## src/rtl/pipe_stall_ctrl.sv

```systemverilog
// pipe_stall_ctrl: central stall/flush scheduler for the 5-stage core.
// Merges per-stage stall requests and an internal multi-cycle EX sequencer
// (mult/div) into one stall vector. A flush overrides every stall and aborts
// any multi-cycle operation.
//
// Optional feature macro: STALL_PERF_CNT_EN
//   defined   -> stall_cycle_cnt counts cycles with stall[0]=1 and flush=0
//   undefined -> stall_cycle_cnt is tied to 0
//
// Sequencer states:
//   state | meaning
//   IDLE  | no multi-cycle op; a start request stalls EX and loads the counter
//   BUSY  | op running; EX held, counter decrements every cycle
//   DONE  | result valid in EX; wait for EX/MEM to advance (stall[4]=0)
module pipe_stall_ctrl #(
    parameter int STALL_WIDTH  = 6,
    parameter int MC_CNT_WIDTH = 6
) (
    input  logic                    clk,
    input  logic                    rst,
    input  logic                    stall_req_if,
    input  logic                    stall_req_id,
    input  logic                    stall_req_ex,
    input  logic                    stall_req_mem,
    input  logic                    flush,
    input  logic                    ex_mc_start,
    input  logic [MC_CNT_WIDTH-1:0] ex_mc_cycles,
    output logic [STALL_WIDTH-1:0]  stall,
    output logic                    ex_mc_busy,
    output logic                    ex_mc_done,
    output logic [31:0]             stall_cycle_cnt
);

    typedef enum logic [1:0] {
        IDLE = 2'd0,
        BUSY = 2'd1,
        DONE = 2'd2
    } state_t;

    // Each vector stalls the requesting stage and everything upstream of it.
    localparam logic [STALL_WIDTH-1:0] STALL_MEM = STALL_WIDTH'(32'h1F);
    localparam logic [STALL_WIDTH-1:0] STALL_EX  = STALL_WIDTH'(32'h0F);
    localparam logic [STALL_WIDTH-1:0] STALL_ID  = STALL_WIDTH'(32'h07);
    localparam logic [STALL_WIDTH-1:0] STALL_IF  = STALL_WIDTH'(32'h03);

    localparam logic [MC_CNT_WIDTH-1:0] CNT_ONE = MC_CNT_WIDTH'(1);

    state_t                  state_q, state_d;
    logic [MC_CNT_WIDTH-1:0] cnt_q, cnt_d;
    logic                    busy_q, done_q;
    logic                    mc_req;
    logic                    req_ex;
    logic [STALL_WIDTH-1:0]  stall_vec;

    // Effective EX request and the priority-encoded stall vector.
    always_comb begin
        mc_req    = ((state_q == IDLE) && ex_mc_start) || (state_q == BUSY);
        req_ex    = stall_req_ex | mc_req;
        stall_vec = '0;
        if (!rst || flush) begin
            stall_vec = '0;
        end else if (stall_req_mem) begin
            stall_vec = STALL_MEM;
        end else if (req_ex) begin
            stall_vec = STALL_EX;
        end else if (stall_req_id) begin
            stall_vec = STALL_ID;
        end else if (stall_req_if) begin
            stall_vec = STALL_IF;
        end
    end

    assign stall = stall_vec;

    // Sequencer next-state and counter; flush and reset both abort the op.
    always_comb begin
        state_d = state_q;
        cnt_d   = cnt_q;
        if (!rst || flush) begin
            state_d = IDLE;
            cnt_d   = '0;
        end else begin
            case (state_q)
                IDLE: begin
                    if (ex_mc_start) begin
                        state_d = BUSY;
                        cnt_d   = (ex_mc_cycles == '0) ? CNT_ONE : ex_mc_cycles;
                    end
                end
                BUSY: begin
                    cnt_d = cnt_q - CNT_ONE;
                    // <= guards against a stray zero count locking the FSM.
                    if (cnt_q <= CNT_ONE) begin
                        state_d = DONE;
                    end
                end
                DONE: begin
                    if (!stall_vec[4]) begin
                        state_d = IDLE;
                    end
                end
                default: begin
                    state_d = IDLE;
                    cnt_d   = '0;
                end
            endcase
        end
    end

    // Sequencer registers with registered status outputs.
    always_ff @(posedge clk) begin
        if (!rst) begin
            state_q <= IDLE;
            cnt_q   <= '0;
            busy_q  <= 1'b0;
            done_q  <= 1'b0;
        end else begin
            state_q <= state_d;
            cnt_q   <= cnt_d;
            busy_q  <= (state_d == BUSY);
            done_q  <= (state_d == DONE);
        end
    end

    assign ex_mc_busy = busy_q;
    assign ex_mc_done = done_q;

`ifdef STALL_PERF_CNT_EN
    logic [31:0] perf_q, perf_d;

    // Count PC-stalled cycles; flushed cycles never stall so they are skipped.
    always_comb begin
        perf_d = perf_q;
        if (stall_vec[0] && !flush) begin
            perf_d = perf_q + 32'd1;
        end
    end

    // Performance counter register, wraps naturally at 2^32.
    always_ff @(posedge clk) begin
        if (!rst) begin
            perf_q <= '0;
        end else begin
            perf_q <= perf_d;
        end
    end

    assign stall_cycle_cnt = perf_q;
`else
    assign stall_cycle_cnt = 32'd0;
`endif

endmodule

```

## config.mk

```make
export PLATFORM = asap7
export DESIGN_NAME = pipe_stall_ctrl
export DESIGN_NICKNAME = d
export VERILOG_FILES = /design/src/rtl/pipe_stall_ctrl.sv
export SDC_FILE = /design/constraint.sdc
export NUM_CORES = 1
export LEC_CHECK = 0
export BUFFER_PORTS_ARGS = -buffer_cell BUFx2_ASAP7_75t_R
export CORE_MARGIN = 2.5
export CORE_UTILIZATION = 40
export CORNER = BC
export DETAILED_ROUTE_END_ITERATION = 10
export PLACE_DENSITY = 0.8
export SLEW_MARGIN = 5
export SYNTH_ARGS = -nofsm -noshare
export SYNTH_HDL_FRONTEND = slang
export SYNTH_SLANG_ARGS = --single-unit
```

## constraint.sdc

```tcl
# times in ps, capacitances in fF
create_clock -name clk -period 160 [get_ports clk]
set_clock_uncertainty 10 [all_clocks]
set_input_delay 8 -clock clk [delete_from_list [all_inputs] [get_ports clk]]
set_output_delay 8 -clock clk [all_outputs]
set_load 3 [all_outputs]
```

## After elaboration in Yosys (flattened, before gate mapping)

Cells that the tools add are included.

- $add $sub $neg: 1
- Multiply operators: 0
- Divide/modulo/power cells: 0
- Order comparisons: 1
- Eq/ne operators: 5
- Shift-type cells: 0
- Muxes and demuxes: 13
- Bitwise logic cells: 3
- Reductions and logical operators: 8

Operators by type and width:

| cell | count |
|---|---|
| $pmux 6 s3 | 1 |
| $mux 6 | 2 |
| $mux 2 | 5 |
| $mux 5 | 2 |
| $le 6x1->1 const B | 1 |
| $logic_not 6->1 | 1 |
| $pmux 2 s3 | 1 |
| $sub 6x1->6 const B | 1 |
| $eq 2x1->1 const B | 2 |
| $eq 2x2->1 const B | 2 |
| $mux 4 | 1 |
| $mux 3 | 1 |
| $logic_not 2->1 | 1 |
| $logic_or 1x1->1 | 2 |
| $ne 2x2->1 const B | 1 |
| $not 1->1 | 2 |
| $reduce_and 2->1 | 1 |
| $reduce_or 2->1 | 1 |
| $logic_and 1x1->1 | 1 |
| $logic_not 1->1 | 1 |
| $or 1x1->1 | 1 |

- Bits in registers: 10
- Bits in latches: 0
- Memory bits (writable): 0
- ROM bits: 0
- Bits of input ports: 14
- Output and inout bits: 40
- Logic and storage cells: 35
- Memories kept: 0

## Logic depth before layout (Yosys ltp)

Gate-level depths: netlist of run 1.

- Word-level depth: 11
- Depth in mapped cells: 5
- Mapped depth without buffers: 4

## Worst setup path before layout of run 1

No wires, ideal clock.

- Kind: register to output
- Start: register state_q[0]
- End: output stall[1]
- Arrival time: 149.3 ps
- Required time: 142.0 ps
- Path slack: -7.3 ps
- Stages on the path, launching flop included: 6
- Buffers on the path: 1
- Cell sequence: DFFHQNx1 INVx6 OA21x2 OR4x1 OA21x2 BUFx2

- Word-level cells in the longest chain between the ends: 7
- Elaborated cells on any way between the ends: 8
- Classes of those cells: eq/ne (1); mux (3); bitwise (1); reduce/logical (3)

RTL lines:

| what | line | text |
|---|---|---|
| from (decl) | 48 | `state_t state_q, state_d;` |
| from (signal assigned) | 118 | `state_q <= state_d;` |
| $logic_not 2->1 | 57 | `mc_req = ((state_q == IDLE) && ex_mc_start) \|\| (state_q == BUSY);` |
| $logic_and 1x1->1 | 57 |  |
| $logic_or 1x1->1 (*) | 57 |  |
| $or 1x1->1 (*) | 58 | `req_ex = stall_req_ex \| mc_req;` |
| $mux 4 (*) | 64 | `end else if (req_ex) begin` |
| $mux 5 (*) | 62 | `end else if (stall_req_mem) begin` |
| $mux 5 (*) | 60 | `if (!rst \|\| flush) begin` |
| to (decl) | 28 | `output logic [STALL_WIDTH-1:0] stall,` |

Every way passes the cells marked *; elsewhere a longest branch is shown, timed or not.

## Worst setup path in the final report of run 1

- Start: register state_q[0]
- End: output stall[0]

Same word-level chain as after synthesis.

==> flow_summary.yaml, run 1 <==
synth:
  yosysTopAreaCell: "BUFx2"
  synth.most_common_cell: "BUFx2"
  synthArstFlopShare_pct: 0
  syn_area_per_cell_um2: 0.103
  syn_inst: 106
  ys.flop_type: "DFFHQNx1"
  ys_seq_area_share_pct: 21.4
  synth_top_cells_by_count: "BUFx2, AND2x2, DFFHQNx1, INVx1, OA21x2"
  yosysWarnings: 1
  netlist.area_leader.share_pct: 22.8
  netlist_top_cells_area: "BUFx2, DFFHQNx1, AND2x2"
  ys_ff_latch: 8
  yosysUniqueCellTypes: 24
  synth_area_um2: 10.9
floorplanning:
  die_w_um: 10.2
  core_area_um2: 24.9
  die_area_um2: 104
  rows: 18
  ios: 54
  die_h_um: 10.2
  start_util_pct: 43.7
timing:
  fmax_mhz: 5460
  final.setup.tns_ps: -73.4
  hold_slack_ps: 1.62
  slew_violations: 0
  finalHoldViolations: 0
  min_period_ps: 183
  max-slew-margin-rel_pct: 87.0
  fin_crit_sh_pct: 114
  setup_viol: 4
  max_slew.worst_pin.slew_ps: 41.7
  rsz0062_at_grt: "true"
  setup_ws_ps: -23.1
detailed_routing:
  detail-route-antenna-nets: 0
  wl_per_cell_um: 1.84
  m3_wirelength_um: 137
  dr_wl_m4_um: 43
  wirelength_m2_um: 87
  vias: 892
  drt-total-wl_um: 317
  drc: 0
  drt_iter0_markers: 11
  vias_per_cell: 5.19
  dr.pass1.iters: 2
  top_layer: "M5"
critical_path:
  critPathCaptureType: "output port"
  endpoint: "stall[0]"
  crit_fanout: 3
  r2r_slack_ps: 6
  worst-endpoint-required_ps: 142
  worst_setup_path_start_kind: "flop"
  arrival_ps: 165
  path_class: "flop to output port"
  startpoint: "state_q[0]"
  timing.rr.end: "cnt_q[4]"
  rr_startpoint: "state_q[0]"
  reg2reg_depth: 5
final_layout:
  final_cells: 172
  nets: 151
  antenna_cells: 0
  area_growth_syn_to_layout_pct: 22.2
  drive_above_1_share_pct: 42.6
  fin_util_pct: 53.4
status:
  violations: "setup timing"
  status: "complete, but fails checks"
job:
  drv_cap: 0
min_path:
  hold_start: "ex_mc_cycles[5]"
  hold_class: "primary input to flop"
global_routing:
  grt_max_degree: 12
  grt_usage_pct: 3.69
  first_global_vias: 908
  grt_pass1_wl_um: 472
  globalRoute.totalOverflow: 0
pwr:
  p_per_area_nw_per_um2: 18000
  p_leak_uw: 0.00801
  ir_worst_vdd_uv: 6600
clocking:
  clk_latency_ps: 29
  cts_sinks: 8
  clk_pin_slew_ps: 13
  cts_max_level: 1
  root_buffer: "BUFx2"
  numCtsBuffers: 3
  cts_max_path_buffers: 2
  cts_tree: "built"
placement:
  dp_cells: 163
  gp_congestion: 0.475
  dpl_worst_slack_ps: 8.32
  dpl.hpwl_um: 280
  numPortBuffers: 20
worst max-delay path, cell delays in order, from the launching register on:
cell,delay [ps]
DFFHQNx2,49
INVx6,6
OA21x2,19
OR4x1,25
OA21x2,19
BUFx2,17
cell type report:
cell class              instances  area (µm²)
flip-flops and latches          8        2.35
well taps                      36        1.05
inverters                      10       0.525
fillers                       163        11.6
repair buffers                 31        2.49
multi-input cells              50        5.16
clock buffers                   4       0.292
tie cells                      33        1.44
layer usage:
layer  global-route usage (%)  vias up
M1                          -      349
M2                       5.80      420
M3                       6.96       84
M4                       2.97       39
M5                       2.60        0
M6                          0        0
M7                          0        -
cell families after synthesis:
| group | Yosys count | share of synthesized area [%] |
|---|---|---|
| buffers and inverters | 47 | 30.8 |
| AOI/OAI and AO/OA | 19 | 18.5 |
| other | 1 | 0.402 |
| DFF | 8 | 21.4 |
| and+or+nand+nor | 29 | 25.8 |
| xor gates and xnor gates | 2 | 3.08 |
power breakdown:
| part | internal [µW] | switching (µW) | total (µW) |
|---|---|---|---|
| registers | 80.3 | 3.46 | 83.8 |
| clock network | 33.0 | 29.3 | 62.3 |
| logic | 41.1 | 52.2 | 93.2 |
through the flow:
step	cell area, µm²	total power (µW)
after floorplan	12.4	174
after global placement	12.6	173
after detailed placement	12.6	174
after CTS	13.5	240
after global routing	13.3	248
final	13.3	239
sequential cells by signal, summed over array words and instances (netlist names):
signal   flops
state_q      2
cnt_q        6
what timing repair did:
item	CTS	global route
hold endpoints to repair	4	0
hold buffers	5	0
gates resized for setup	4	0
setup endpoints to repair	4	6
setup buffers	1	1
pin swaps	1	1
layout by cell type, fill, tap and decap left out, drive strengths merged:
cell type / instances
AND4: 6
OR4: 2
BUF: 35
AND3: 4
OR3: 4
AOI21: 2
XNOR2: 2
AO21: 5
NAND2: 3
INV: 10
OA21: 6
AO221: 1
TIELO: 33
DFFHQN: 8
AND2: 10
AO32: 5
worst min path at each step:
stage                to  slack (ps)  cells after the start
3_3_place_gp   cnt_q[5]          25                      3
6_report       cnt_q[5]           2                      3
5_1_grt        cnt_q[5]           1                      3
3_5_place_dp   cnt_q[5]          25                      3
4_1_cts        cnt_q[5]           1                      3
2_1_floorplan  cnt_q[5]          10                      2
(Power assumes the default switching activity.)
==> run 2: changes to the inputs <==
--- a/config.mk
+++ b/config.mk
@@ -11,6 +11,7 @@
 export CORNER = BC
 export DETAILED_ROUTE_END_ITERATION = 10
 export PLACE_DENSITY = 0.8
+export REMOVE_ABC_BUFFERS = 1
 export SLEW_MARGIN = 5
 export SYNTH_ARGS = -nofsm -noshare
 export SYNTH_HDL_FRONTEND = slang
==> run 2 against run 1 <==
The flow still finishes with violations (setup timing); via count is 0.34% higher; first-iteration DRC count is 64% higher; final cell count stayed put; global-route usage hardly changed; setup slack better by 2.6 ps; cell area is 0.44% higher; combinational power is 3.9% higher.
==> flow_summary.yaml, run 2 (synthesized netlist as in run 1, its figures left out) <==
clocking:
  root_buffer: "BUFx2"
  cts_max_path_buffers: 2
  clk_latency_ps: 28
  numCtsBuffers: 3
  clk_pin_slew_ps: 12
  cts_tree: "built"
  cts_sinks: 8
  cts_max_level: 1
detailed_routing:
  vias_per_cell: 5.20
  wl_per_cell_um: 1.86
  drt-total-wl_um: 320
  dr.pass1.iters: 2
  vias: 895
  drt_iter0_markers: 18
  detail-route-antenna-nets: 0
  drc: 0
timing:
  max_slew.worst_pin.slew_ps: 39.7
  setup_ws_ps: -20.6
  setup_viol: 4
  slew_violations: 0
  max-slew-margin-rel_pct: 87.6
  fmax_mhz: 5540
  fin_crit_sh_pct: 113
  min_period_ps: 181
  finalHoldViolations: 0
  rsz0062_at_grt: "true"
final_layout:
  largest_reg_flops: 6
  drive_above_1_share_pct: 42.6
  fillers: 151
  antenna_cells: 0
  final_common_cell: "TIELOx1"
  top_register: "cnt_q"
  layout_common_cells: "TIELOx1, BUFx2, BUFx3"
  top_regs: "cnt_q: 6 flops, state_q: 2 flops"
  final_cells: 172
  nets: 152
  area_growth_syn_to_layout_pct: 22.8
floorplanning:
  die_h_um: 10.2
  start_util_pct: 43.7
  rows: 18
  die_w_um: 10.2
  core_area_um2: 24.9
  ios: 54
  die_area_um2: 104
pwr:
  ir_worst_vdd_uv: 8400
  total_power_uw: 232
  p_per_area_nw_per_um2: 17300
  p_leak_uw: 0.00810
critical_path:
  reg2reg_depth: 5
  worst_setup_path_start_kind: "flop"
  path_class: "flop to output port"
  r2r_slack_ps: 9
  critPathCaptureType: "output port"
  rr_startpoint: "state_q[0]"
  crit_fanout: 2
  worst-endpoint-required_ps: 142
  timing.rr.end: "cnt_q[5]"
  arrival_ps: 163
placement:
  dpl.hpwl_um: 282
  dp_cells: 164
  numPortBuffers: 20
  gp_congestion: 0.479
  dpl_worst_slack_ps: 3.44
min_path:
  hold_class: "primary input to flop"
  min_to: "cnt_q[5]"
  min_delay_path_depth: 4
  hold_start: "flush"
global_routing:
  first_global_vias: 923
  globalRoute.totalOverflow: 0
  grt_pass1_wl_um: 485
  grt_max_degree: 12
  grt_usage_pct: 3.74
status:
  status: "complete, but fails checks"
  violations: "setup timing"
job:
  drv_cap: 0
==> run 2: area by class of cell <==
class / instances / area [µm²] / share of cell area [%]
multi-input combinational: 50 / 5.16 / 38.6
timing repair buffer: 32 / 2.62 / 19.6
sequential: 8 / 2.35 / 17.6
tie: 33 / 1.44 / 10.8
tap: 36 / 1.05 / 7.85
inverter: 10 / 0.525 / 3.93
clock buffer: 3 / 0.219 / 1.64
==> run 2: where the power goes <==
| part | switching (µW) | internal [µW] | total (µW) |
|---|---|---|---|
| clock | 26.3 | 25.1 | 51.5 |
| sequential | 3.29 | 80.4 | 83.7 |
| combinational | 52.8 | 43.9 | 96.8 |
==> run 2: worst max path at each step <==
stage	cells past startpoint	startpoint	slack [ps]	endpoint
CTS	5	state_q[0]	-21	stall[1]
floorplan	4	state_q[0]	-11	stall[0]
finish	5	state_q[0]	-21	stall[1]
global placement	5	state_q[0]	6	stall[1]
detailed placement	5	state_q[0]	3	stall[1]
global route	5	state_q[0]	-25	stall[1]
==> run 2: stage by stage <==
step / area (µm²) / hold WS, ps / util (%) / TNS, ps
floorplan: 9.46 / 10.1 / - / -25.0
global placement: 12.6 / 25.6 / 50.5 / 0
global route: 13.4 / 1.74 / 53.6 / -91.9
detailed placement: 12.6 / 25.6 / 50.5 / 0
finish: 13.4 / 0.722 / 53.6 / -76.1
CTS: 13.5 / 0.525 / 54.0 / -77.4
==> run 2: layer usage <==
layer / GRT usage (%) / wire (µm) / up-vias
M1: - / - / 350
M2: 6.95 / 108 / 437
M3: 6.22 / 119 / 90
M4: 3.60 / 74 / 18
M5: 1.88 / 19 / 0
M6: 0 / 0 / 0
M7: 0 / 0 / -
==> run 2: timing repair <==
item	in CTS	in global routing
setup endpoints to repair	4	7
hold buffers	4	0
gates resized for setup	7	0
pin swaps	3	2
hold endpoints to repair	4	0
setup buffers	2	0
==> run 2: critical path, stage by stage (launching register included) <==
cell	delay, ps
DFFHQNx2	49
INVx6	6
OA21x2	18
OR4x1	28
OA21x2	19
BUFx3	15
